## config.mk

```make
export PLATFORM = ihp-sg13g2
export DESIGN_NAME = brtgt_arbiter
export DESIGN_NICKNAME = d
export VERILOG_FILES = /design/src/rtl/brtgt_pkg.sv /design/src/rtl/brtgt_arbiter_rr_pick2.sv /design/src/rtl/brtgt_arbiter.sv
export SDC_FILE = /design/constraint.sdc
export NUM_CORES = 1
export LEC_CHECK = 0
export ABC_AREA = 0
export BUFFER_PORTS_ARGS = -buffer_cell sg13g2_buf_4
export CAP_MARGIN = 10
export CELL_PAD_IN_SITES_DETAIL_PLACEMENT = 2
export CELL_PAD_IN_SITES_GLOBAL_PLACEMENT = 2
export CORE_ASPECT_RATIO = 1.25
export CORE_MARGIN = 20
export CORE_UTILIZATION = 30
export CTS_CLUSTER_SIZE = 4
export DETAILED_ROUTE_END_ITERATION = 12
export PLACE_DENSITY = 0.78
export SLEW_MARGIN = 20
export SYNTH_ARGS = -nofsm -noshare
export SYNTH_HDL_FRONTEND = slang
export SYNTH_SLANG_ARGS = --single-unit
```

## constraint.sdc

```tcl
create_clock -name CLK -period 1.7 [get_ports CLK]
set_input_delay 0.17 -clock CLK [delete_from_list [all_inputs] [get_ports CLK]]
set_output_delay 0.17 -clock CLK [all_outputs]
set_load 0.005 [all_outputs]
```

## src/rtl/brtgt_pkg.sv

```systemverilog
// Shared types and defaults for the branch-target arbiter.
`default_nettype none

package brtgt_pkg;

  localparam int XLEN_DEF  = 32;
  localparam int IMM_W_DEF = 13;

  typedef logic port_id_t;

  typedef enum logic {
    EMPTY = 1'b0,
    FULL  = 1'b1
  } state_t;

endpackage

`default_nettype wire

```

## src/rtl/brtgt_arbiter_rr_pick2.sv

```systemverilog
// rr_pick2: combinational 2-way round-robin / fixed-priority picker.
`default_nettype none

module rr_pick2
  import brtgt_pkg::*;
(
  input  logic       valid0,
  input  logic       valid1,
  input  port_id_t   last_grant,
  input  logic       fixed_prio,
  output logic [1:0] grant,
  output port_id_t   grant_id
);

  always_comb begin
    grant    = 2'b00;
    grant_id = 1'b0;
    if (valid0 && valid1) begin
      // On a tie the port that did not win last time goes next.
      grant_id = (fixed_prio || (last_grant == 1'b0)) ? 1'b1 : 1'b0;
      grant    = grant_id ? 2'b10 : 2'b01;
    end else if (valid0) begin
      grant    = 2'b01;
      grant_id = 1'b0;
    end else if (valid1) begin
      grant    = 2'b10;
      grant_id = 1'b1;
    end
  end

endmodule

`default_nettype wire

```

## src/rtl/brtgt_arbiter.sv

```systemverilog
// brtgt_arbiter: shared PC + sign-extended-immediate adder, two requesters, one-entry output buffer.
// Optional OUT_MISALIGN output when BRTGT_ALIGN_CHECK_EN is defined.
`default_nettype none

module brtgt_arbiter
  import brtgt_pkg::*;
#(
  parameter int XLEN       = XLEN_DEF,
  parameter int IMM_W      = IMM_W_DEF,
  parameter int FIXED_PRIO = 0
) (
  input  logic             CLK,
  input  logic             RST,
  input  logic             REQ0_VALID,
  input  logic [XLEN-1:0]  REQ0_PC,
  input  logic [IMM_W-1:0] REQ0_IMM,
  output logic             REQ0_READY,
  input  logic             REQ1_VALID,
  input  logic [XLEN-1:0]  REQ1_PC,
  input  logic [IMM_W-1:0] REQ1_IMM,
  output logic             REQ1_READY,
  output logic             OUT_VALID,
  output logic [XLEN-1:0]  OUT_TARGET,
  output logic             OUT_ID,
  input  logic             OUT_READY
`ifdef BRTGT_ALIGN_CHECK_EN
  , output logic           OUT_MISALIGN
`endif
);

  state_t          state, state_next;
  port_id_t        last_grant;
  logic [1:0]      grant;
  port_id_t        grant_id;
  logic            can_accept;
  logic            handshake;
  logic [XLEN-1:0] sel_pc;
  logic [IMM_W-1:0] sel_imm;
  logic [XLEN-1:0] target_sum;

  rr_pick2 u_pick (
    .valid0     (REQ0_VALID),
    .valid1     (REQ1_VALID),
    .last_grant (last_grant),
    .fixed_prio (FIXED_PRIO != 0),
    .grant      (grant),
    .grant_id   (grant_id)
  );

  assign can_accept = (state == EMPTY) || OUT_READY;
  // Requests seen while reset is asserted are never accepted.
  assign REQ0_READY = !RST && can_accept && grant[0];
  assign REQ1_READY = !RST && can_accept && grant[1];
  assign handshake  = REQ0_READY || REQ1_READY;

  assign sel_pc     = grant_id ? REQ1_PC  : REQ0_PC;
  assign sel_imm    = grant_id ? REQ1_IMM : REQ0_IMM;
  assign target_sum = sel_pc + {{(XLEN-IMM_W){sel_imm[IMM_W-1]}}, sel_imm};

  always_comb begin
    state_next = state;
    if (handshake)
      state_next = FULL;
    else if ((state == FULL) && OUT_READY)
      state_next = EMPTY;
  end

  always_ff @(posedge CLK) begin
    if (RST)
      state <= EMPTY;
    else
      state <= state_next;
  end

  always_ff @(posedge CLK) begin
    if (RST) begin
      last_grant <= 1'b1;
      OUT_TARGET <= '0;
      OUT_ID     <= 1'b0;
    end else if (handshake) begin
      last_grant <= grant_id;
      OUT_TARGET <= target_sum;
      OUT_ID     <= grant_id;
    end
  end

`ifdef BRTGT_ALIGN_CHECK_EN
  always_ff @(posedge CLK) begin
    if (RST)
      OUT_MISALIGN <= 1'b0;
    else if (handshake)
      OUT_MISALIGN <= target_sum[1] | target_sum[0];
  end
`endif

  assign OUT_VALID = (state == FULL);

endmodule

`default_nettype wire

```

==> flow_metrics.py, run 1 <==
metrics = {
    "status": {
        "status": "finished with violations",
        "violations": "negative setup slack",
    },
    "global_route": {
        "grt_max_degree": 9,
        "grt_overflow": 0,
        "antenna_found_initial": 0,
        "grt_pass1_vias": 7093,
        "grt_pass1_wl_um": 55900,
        "track_usage_pct": 12.0,
    },
    "worst_setup_path": {
        "critPathCaptureType": "flop",
        "crit_family": "compound AO/OA/AOI/OAI gates",
        "path_cells": "and2_2 -> nor2_2 -> buf_8 -> mux2_1 -> a221oi_1 -> o21ai_1 -> buf_1 -> buf_2 -> o21ai_1 -> buf_1 -> buf_1 -> nor2_2 -> a21o_1 -> nor4_2 -> a21oi_1",
        "cpPeakStageDelay_ns": 0.20,
        "cp.required_ns": 1.75,
        "cp_data_arrival_time_ns": 2.30,
        "start_kind": "flop",
        "slowest_stage": "dfrbpq_2",
        "crit_type": "flop to flop",
        "crit_path_max_fanout": 7,
        "crit_buf_inv": 5,
        "cpMostUsedCell": "buf_1",
    },
    "timing": {
        "rsz0062_at_grt": "yes",
        "tightest_slew_ns": 0.284,
        "fanout_violations": 0,
        "period_share_pct": 132,
        "setup_violations": 26,
        "slew_viol_final": 0,
        "fin_tns_setup_ns": -9.18,
        "fin_ws_ns": -0.547,
        "final-hold-violation-count": 0,
        "max_slew_margin_pct": 88.7,
        "period_needed_ns": 2.25,
        "fin_skew_ns": 0.00223,
        "fmax_ghz": 0.445,
    },
    "yosys": {
        "yosys_warnings": 1,
        "yosysMostFrequentCell": "nand2_1",
        "synth-compound-area-share_pct": 19.8,
        "ys_seq_area_share_pct": 21.4,
        "ys_ff_latch": 35,
        "synth_commonest_cells": "nand2_1 (64), a21oi_1 (63), nor2_1 (59)",
        "ys_types": 38,
        "synth_top_flop_cell": "dfrbpq_1",
        "syn_area_sq_um": 8010,
        "synthSimpleGateAreaFrac_pct": 34.3,
        "synth_top_area_share_pct": 21.4,
        "synthMuxAreaShare_pct": 6.87,
        "synth_cells": 640,
        "yosys.area.top_type": "dfrbpq_1",
        "synth.avg_cell_area_sq_um": 12.5,
        "synth_area_leaders": "dfrbpq_1 (21%), a21oi_1 (7.1%), mux2_1 (5.9%)",
        "synth_comb_area_leader": "simple AND/OR/NAND/NOR gates",
        "synth-xor-area-share_pct": 10.7,
    },
    "cts": {
        "cts.sinks": 35,
        "clock-root-buffer": "buf_8",
        "insertion_delay_ns": 0.17,
        "htreeDepth": 3,
        "cts_tree": "done",
        "cts_buffers": 9,
        "clk_pin_slew_ns": 0.03,
        "ctsLongestPathBuffers": 2,
    },
    "floorplanning": {
        "dieArea_sq_um": 41400,
        "boundaryPins": 131,
        "die-width_um": 186,
        "tap_cells": 0,
        "die_h_um": 223,
        "rows": 47,
        "core_area_sq_um": 25900,
        "start_util_pct": 30.9,
    },
    "layout": {
        "insertedDiodeCount": 0,
        "fin_cells": 1089,
        "nNetsFinal": 1181,
        "drive_gt1_share_pct": 28.2,
        "area_delta_synth_final_pct": 65.4,
    },
    "pwr": {
        "pwr-share-clk_pct": 18.2,
        "peakVddDrop_mv": 4.21,
        "cellLeakagePower_nw": 868,
        "swShare_pct": 33.3,
        "power_w": 0.00361,
        "pwr-share-seq_pct": 35.3,
        "power_density_nw_per_um2": 273,
        "switchingPower_w": 0.00120,
        "power_frac_comb_pct": 46.5,
        "p_int_w": 0.00241,
    },
    "worst_hold_path": {
        "hold_class": "input port to flop",
    },
    "drt": {
        "firstDrtPassIters": 5,
        "routed_wl_um": 42600,
        "wl_per_cell_um": 39.1,
        "antenna_left": 0,
        "drtIter0Drc": 597,
        "via_per_inst": 6.75,
        "num_vias": 7353,
        "drc": 0,
    },
    "place": {
        "dp_cells": 1012,
        "dp_hpwl_um": 27400,
        "port_buffers": 130,
        "gp_congestion": 0.556,
    },
    "job": {
        "maxCapViolCount": 0,
    },
}
## worst reg2reg max path, stage delays in order (launching register included)
cell and delay [ns]:
dfrbpq_2 0.20, and2_2 0.11, nor2_2 0.18, buf_8 0.15, mux2_1 0.19, a221oi_1 0.17, o21ai_1 0.15, buf_1 0.10
buf_2 0.08, o21ai_1 0.15, buf_1 0.13, buf_1 0.09, nor2_2 0.05, a21o_1 0.12, nor4_2 0.14, a21oi_1 0.11
## logic make-up after synthesis
kind of cell              count (synthesis)
AOI/OAI and AO/OA                       158
xor gates and xnor gates                 59
buffers and inverters                    52
DFF                                      35
muxes                                    29
other                                     1
and+or+nand+nor                         306
## through the flow
stage	setup slack (ns)	hold WS, ns	utilization (%)	area [sq um]
after floorplan	-0.105	0.274	-	8300
after global placement	-0.449	0.286	45.3	11700
after detailed placement	-0.519	0.296	45.3	11700
after CTS	-0.313	0.258	48.5	12600
after global routing	-0.673	0.263	51.1	13200
final	-0.547	0.261	51.1	13200
## area by class of cell
class                   count  area, sq um
multi-input cells         552         6120
clock buffers               9          212
fillers                  1763        12700
repair buffers            442         4840
flip-flops and latches     35         1720
inverters                  11         67.1
tie cells                  35          254
clock inverters             5         27.2
## final timing paths
check	startpoint	to	slack (ns)	cells after the start
max	last_grant	OUT_TARGET[15]	-0.55	15
min reg2reg	OUT_TARGET[22]	OUT_TARGET[22]	0.30	2
min	RST	OUT_ID	0.26	3
max reg2reg	last_grant	OUT_TARGET[15]	-0.55	15
## what timing repair did
item / in CTS / in global routing
endpoints found under the hold margin: 0 / 0
gates resized for setup: 54 / 84
pin swaps: 56 / 82
setup buffers: 58 / 37
endpoints found under the setup margin: 33 / 33
hold buffers: 0 / 0
## routing by layer
metal / up-vias / wire length [um] / track usage, %
Metal4: 2 / 4600 / 1.12
Metal1: 3177 / - / -
Metal2: 3715 / 22600 / 33.3
Metal5: - / 11 / 0
Metal3: 459 / 15300 / 15.8
## cell usage in the layout (no fill, tap or decap), types with 23 or more instances in the layout
master	synthesis	routed
dfrbpq_1	35	34
buf_8	6	31
a21oi_1	63	44
nor3_1	36	23
buf_4	10	144
buf_1	20	229
buf_2	5	43
tiehi	1	35
nand2_1	64	47
xnor2_1	28	28
o21ai_1	51	51
mux2_1	26	25
nand3_1	30	30
nor2_1	59	49
xor2_1	31	31
## sequential cells by signal, summed over array words and instances, names as in the netlist
signal      count
OUT_ID          1
OUT_TARGET     32
OUT_VALID       1
last_grant      1
## power groups by stage
| stage | clock, W | combinational [W] | sequential (W) |
|---|---|---|---|
| after floorplan | 0 | 0.000639 | 0.00127 |
| after global placement | 0 | 0.00124 | 0.00128 |
| after detailed placement | 0 | 0.00132 | 0.00128 |
| after CTS | 0.000650 | 0.00141 | 0.00127 |
| after global routing | 0.000694 | 0.00179 | 0.00128 |
| final | 0.000655 | 0.00168 | 0.00127 |
(Power assumes the default switching activity.)
==> inputs of run 2 (changes only) <==
--- a/config.mk
+++ b/config.mk
@@ -15,6 +15,7 @@
 export CORE_UTILIZATION = 30
 export CTS_CLUSTER_SIZE = 4
 export DETAILED_ROUTE_END_ITERATION = 12
+export GPL_TIMING_DRIVEN = 0
 export PLACE_DENSITY = 0.78
 export SLEW_MARGIN = 20
 export SYNTH_ARGS = -nofsm -noshare
==> flow_metrics.py, run 2 (same netlist as run 1, synthesis figures left out) <==
metrics = {
    "place": {
        "dp_hpwl_um": 25100,
        "pre_cts_ws_ns": -1.96,
        "gp_congestion": 0.550,
        "port_buffers": 125,
    },
    "worst_hold_path": {
        "hold_class": "input port to flop",
    },
    "timing": {
        "fin_tns_setup_ns": -14.04,
        "period_share_pct": 136,
        "final-hold-violation-count": 0,
        "fin_ws_ns": -0.613,
        "setup_violations": 34,
        "period_needed_ns": 2.31,
        "max_slew_margin_pct": 86.4,
        "fmax_ghz": 0.432,
        "tightest_slew_ns": 0.341,
        "slew_viol_final": 0,
        "rsz0062_at_grt": "yes",
        "fin_skew_ns": 0.00445,
        "fanout_violations": 0,
    },
    "cts": {
        "ctsLongestPathBuffers": 2,
        "holdBufCountCts": 0,
        "clk_pin_slew_ns": 0.03,
        "cts_buffers": 9,
        "insertion_delay_ns": 0.18,
        "cts_tree": "done",
        "clock-root-buffer": "buf_8",
        "cts.sinks": 35,
        "htreeDepth": 3,
    },
    "worst_setup_path": {
        "crit_type": "flop to flop",
        "slowest_stage": "nor4_2",
        "cp.required_ns": 1.75,
        "crit_path_max_fanout": 6,
        "regToRegSetupSlack_ns": -0.61,
        "critPathCaptureType": "flop",
        "cpPeakStageDelay_ns": 0.25,
        "start_kind": "flop",
        "path_cells": "and2_2 -> buf_8 -> buf_16 -> nor3_2 -> a22oi_1 -> nor4_2 -> nand3_1 -> buf_4 -> a221oi_1 -> buf_2 -> o21ai_1 -> buf_4 -> or2_1 -> a221oi_1 -> nor3_1",
        "cp_data_arrival_time_ns": 2.36,
    },
    "drt": {
        "drtIter0Drc": 605,
        "firstDrtPassIters": 5,
        "antenna_left": 0,
        "drc": 0,
        "metal4_length_um": 2990,
        "routed_wl_um": 39900,
        "metal3WireLength_um": 15300,
        "num_vias": 6684,
        "wl_per_cell_um": 41.5,
        "via_per_inst": 6.95,
        "wl_metal2_um": 21600,
    },
    "status": {
        "violations": "negative setup slack",
        "status": "finished with violations",
    },
    "floorplanning": {
        "boundaryPins": 131,
        "rows": 47,
        "dieArea_sq_um": 41400,
        "start_util_pct": 30.9,
        "core_area_sq_um": 25900,
        "die-width_um": 186,
        "die_h_um": 223,
        "tap_cells": 0,
    },
    "layout": {
        "finish.utilization_pct": 50.7,
        "nNetsFinal": 1052,
        "insertedDiodeCount": 0,
        "drive_gt1_share_pct": 34.0,
        "regMostFlops": "OUT_TARGET",
        "largest_register_ffs": 32,
        "mostFrequentLayoutCell": "buf_4",
        "area_delta_synth_final_pct": 64.2,
        "layout_common_cells": "buf_4 (133), buf_1 (100), o21ai_1 (51), nand2_1 (48), nor2_1 (42)",
    },
    "pwr": {
        "peakVddDrop_mv": 18.1,
        "cellLeakagePower_nw": 892,
        "power_density_nw_per_um2": 280,
    },
    "global_route": {
        "grt_overflow": 0,
        "antenna_found_initial": 0,
        "grt_max_degree": 9,
        "track_usage_pct": 11.1,
        "grt_pass1_vias": 6473,
        "grt_pass1_wl_um": 51300,
    },
    "job": {
        "maxCapViolCount": 0,
    },
}
run 2: changes by cell type in the layout (fill, tap and decap cells not counted), moves of 4 or more:
cell     change
nor2_2       +7
buf_8        +4
a21oi_2      +7
buf_1      -129
nor2_1       -7
buf_2       -11
buf_16      +20
a21oi_1      -7
buf_4       -11
run 2: timing repair:
| item | in CTS | in global routing |
|---|---|---|
| pin swaps | 71 | 72 |
| setup endpoints to repair | 35 | 34 |
| resized for setup | 174 | 67 |
| endpoints found under the hold margin | 0 | 0 |
| setup buffers | 87 | 43 |
run 2: power by group:
part           internal [W]  total [W]  switching, W
clock              0.000411   0.000686      0.000274
combinational      0.000845    0.00172      0.000875
sequential          0.00123    0.00128     0.0000471
total               0.00249    0.00368       0.00120
run 2: layout make-up:
cell class                 count  area [sq um]
tie                           35           254
inverter                      11          70.8
multi-input combinational    552          6220
timing repair buffer         276          3890
buffer                        37           740
sequential                    35          1720
fill                        1721         12800
clock buffer                  11           227
clock inverter                 5          27.2
run 2: routing by layer:
metal | GRT usage [%] | vias up | share of wire [%]
Metal4 | 0.370 | 2 | 7.5
Metal3 | 15.7 | 377 | 38
Metal2 | 30.0 | 3374 | 54
Metal5 | 0 | - | 0.033
Metal1 | - | 2931 | -
run 2: path summary, 6_finish.rpt:
path | to | start | cells past startpoint
max | OUT_TARGET[26] | last_grant | 15
min | OUT_VALID | OUT_READY | 3
max reg2reg | OUT_TARGET[26] | last_grant | 15
min reg2reg | OUT_TARGET[24] | OUT_TARGET[24] | 2
run 2: stage by stage:
step / total power [W] / cells / hold WS, ns / area, sq um
floorplan: 0.00190 / 674 / 0.274 / 8300
global placement: 0.00238 / 799 / 0.286 / 10100
detailed placement: 0.00244 / 829 / 0.292 / 10300
CTS: 0.00341 / 929 / 0.266 / 12500
global route: 0.00383 / 962 / 0.280 / 13200
finish: 0.00368 / 962 / 0.292 / 13200
run 2: critical path: cells and delay by family (launching register included):
family	cells	cell delay (ns)
buf+inv	5	0.54
flops	1	0.20
simple gates	6	0.88
compound gates	4	0.56
==> inputs of run 3 (changes only) <==
--- a/config.mk
+++ b/config.mk
@@ -12,12 +12,13 @@
 export CELL_PAD_IN_SITES_GLOBAL_PLACEMENT = 2
 export CORE_ASPECT_RATIO = 1.25
 export CORE_MARGIN = 20
-export CORE_UTILIZATION = 30
+export CORE_UTILIZATION = 29
 export CTS_CLUSTER_SIZE = 4
 export DETAILED_ROUTE_END_ITERATION = 12
 export GPL_TIMING_DRIVEN = 0
-export PLACE_DENSITY = 0.78
+export PLACE_DENSITY = 0.77
 export SLEW_MARGIN = 20
 export SYNTH_ARGS = -nofsm -noshare
 export SYNTH_HDL_FRONTEND = slang
+export SYNTH_HIERARCHICAL = 1
 export SYNTH_SLANG_ARGS = --single-unit
==> flow_metrics.py, run 3 <==
metrics = {
    "worst_setup_path": {
        "cpPeakStageDelay_ns": 0.20,
        "crit_type": "flop to flop",
        "path_cells": "nand3b_1 -> and2_2 -> buf_16 -> buf_16 -> buf_16 -> buf_16 -> buf_16 -> buf_16 -> buf_16 -> a221oi_1 -> o21ai_1 -> a221oi_1 -> buf_2 -> a221oi_1 -> buf_2 -> o21ai_1 -> buf_2 -> and4_1 -> or4_1 -> nand3_1",
        "timing.rr.end": "OUT_TARGET[28]",
        "regToRegSetupSlack_ns": -0.71,
        "slowest_stage": "a221oi_1",
        "crit_buf_inv": 10,
        "crit_family": "buffers and inverters",
        "cpMostUsedCell": "buf_16",
        "critPathCaptureType": "flop",
        "crit_path_max_fanout": 6,
        "cp_data_arrival_time_ns": 2.45,
        "worstRegToRegCells": 20,
        "r2r-start": "last_grant",
        "start_kind": "flop",
        "cp.required_ns": 1.74,
    },
    "floorplanning": {
        "boundaryPins": 131,
        "rows": 47,
        "tap_cells": 0,
        "die-width_um": 185,
        "die_h_um": 221,
        "start_util_pct": 29.7,
        "core_area_sq_um": 25700,
        "dieArea_sq_um": 41000,
    },
    "pwr": {
        "cellLeakagePower_nw": 945,
        "peakVddDrop_mv": 5.54,
        "power_w": 0.00340,
        "power_density_nw_per_um2": 291,
    },
    "place": {
        "port_buffers": 123,
        "gp_congestion": 0.510,
        "dp_hpwl_um": 23500,
        "pre_cts_ws_ns": -1.95,
    },
    "yosys": {
        "synth_area_leaders": "dfrbpq_1 (22%), xnor2_1 (8.2%), mux2_1 (8.1%)",
        "yosysMostFrequentCell": "nor2_1",
        "synth_cells": 616,
        "ys_seq_area_share_pct": 22.5,
        "synth_top_flop_cell": "dfrbpq_1",
        "synth_top_area_share_pct": 22.5,
        "syn_area_sq_um": 7630,
        "ys_ff_latch": 35,
        "synth.avg_cell_area_sq_um": 12.4,
        "yosys.area.top_type": "dfrbpq_1",
        "ys_types": 36,
        "synth_commonest_cells": "nor2_1 (81), nand2_1 (57), a21oi_1 (54)",
        "yosys_warnings": 4,
    },
    "timing": {
        "final-hold-violation-count": 0,
        "period_share_pct": 142,
        "fin_ws_ns": -0.712,
        "max_slew_margin_pct": 90.3,
        "rsz0062_at_grt": "yes",
        "period_needed_ns": 2.41,
        "fmax_ghz": 0.415,
        "setup_violations": 31,
        "fin_skew_ns": 0.00189,
        "fanout_violations": 0,
        "tightest_slew_ns": 0.243,
        "slew_viol_final": 0,
    },
    "cts": {
        "insertion_delay_ns": 0.17,
        "holdBufCountCts": 0,
        "ctsLongestPathBuffers": 2,
        "clock-root-buffer": "buf_8",
        "cts.sinks": 35,
        "clk_pin_slew_ns": 0.03,
        "cts_tree": "done",
        "cts_buffers": 9,
        "htreeDepth": 3,
    },
    "drt": {
        "via_per_inst": 6.04,
        "routed_wl_um": 29400,
        "drc": 0,
        "metal3WireLength_um": 11300,
        "firstDrtPassIters": 5,
        "antenna_left": 0,
        "drtIter0Drc": 259,
        "wl_metal2_um": 17300,
        "wl_per_cell_um": 33.5,
        "metal4_length_um": 777,
        "num_vias": 5301,
    },
    "layout": {
        "nNetsFinal": 969,
        "regMostFlops": "OUT_TARGET",
        "drive_gt1_share_pct": 28.6,
        "layout_common_cells": "buf_4 (128), buf_1 (72), nor2_1 (71), nand2_1 (53), o21ai_1 (50)",
        "fillers": 1740,
        "largest_register_ffs": 32,
        "multi_input_comb_area_sq_um": 5680,
        "seq_area_sq_um": 1720,
        "finish.utilization_pct": 45.6,
        "area_delta_synth_final_pct": 53.2,
        "insertedDiodeCount": 0,
        "mostFrequentLayoutCell": "buf_4",
    },
    "worst_hold_path": {
        "holdPathEnd": "OUT_VALID",
        "whs_path_depth": 3,
        "min_from": "OUT_READY",
        "hold_class": "input port to flop",
    },
    "status": {
        "violations": "negative setup slack",
        "status": "finished with violations",
    },
    "global_route": {
        "grt_pass1_wl_um": 42600,
        "top_usage_layer": "Metal2",
        "grt_pass1_vias": 5618,
        "grt_overflow": 0,
        "grt_max_degree": 9,
        "track_usage_pct": 9.29,
        "metal4_usage_pct": 0.199,
        "grtUsagemetal3_pct": 12.9,
        "groute.layer.metal2.usage_pct": 25.5,
        "antenna_found_initial": 0,
    },
    "job": {
        "maxCapViolCount": 0,
    },
}
-- run 3: final cells by class --
cell class | count | area share [%]
multi-input cells | 524 | 48.5
repair buffers | 215 | 26.0
flip-flops and latches | 35 | 14.7
plain buffers | 38 | 5.46
tie cells | 37 | 2.30
clock buffers | 9 | 1.82
inverters | 14 | 0.946
clock inverters | 5 | 0.233
-- run 3: metrics by stage --
step           instance area (sq um)  hold slack (ns)  cells  setup TNS [ns]
6_report                       11700            0.257    877          -13.65
5_1_grt                        11700            0.255    877          -18.21
4_1_cts                        11100            0.248    851          -11.15
3_5_place_dp                    9930            0.292    801          -43.85
3_3_place_gp                    9730            0.280    774          -16.88
2_1_floorplan                   7950            0.274    651           -1.77
-- run 3: kinds of logic (layout without fill, tap and decap cells) --
group	Yosys count	count (layout)	synth area share, %
other	2	37	0.190
buffers and inverters	55	281	6.37
multiplexers	37	37	8.87
AO/OA/AOI/OAI	148	148	19.3
AND/OR/NAND/NOR	278	278	31.1
flip-flops	35	35	22.5
XOR/XNOR	61	61	11.6
-- run 3: how the worst max path moves through the flow --
stage                           from             end  cells past startpoint
final                     last_grant  OUT_TARGET[28]                     20
after floorplan           last_grant  OUT_TARGET[28]                     14
after CTS                 last_grant  OUT_TARGET[28]                     20
after global routing      last_grant  OUT_TARGET[28]                     20
after global placement    REQ0_VALID  OUT_TARGET[28]                     15
after detailed placement  REQ0_VALID   OUT_TARGET[2]                     21
-- run 3: routing by layer --
layer   vias up  share of wire (%)
Metal4        0                2.6
Metal1     2660                  -
Metal3      111                 39
Metal2     2530                 59
Metal5        -                  0
-- run 3: power by group --
part | switching (W) | internal, W
Combinational | 0.000718 | 0.000748
Clock | 0.000248 | 0.000397
Sequential | 0.0000424 | 0.00124
-- run 3: worst register-to-register path: stages (launching register included) --
cell and delay (ns):
dfrbpq_2 0.18, nand3b_1 0.08, and2_2 0.12, buf_16 0.09, buf_16 0.07, buf_16 0.08, buf_16 0.08, buf_16 0.07
buf_16 0.07, buf_16 0.07, a221oi_1 0.20, o21ai_1 0.14, a221oi_1 0.16, buf_2 0.14, a221oi_1 0.07, buf_2 0.12
o21ai_1 0.09, buf_2 0.11, and4_1 0.18, or4_1 0.10, nand3_1 0.07
-- run 3: what timing repair did --
item / in CTS / in global routing
cloned: 0 / 0
gates resized for setup: 92 / 46
setup buffers: 37 / 30
setup endpoints to repair: 35 / 34
pin swaps: 29 / 36
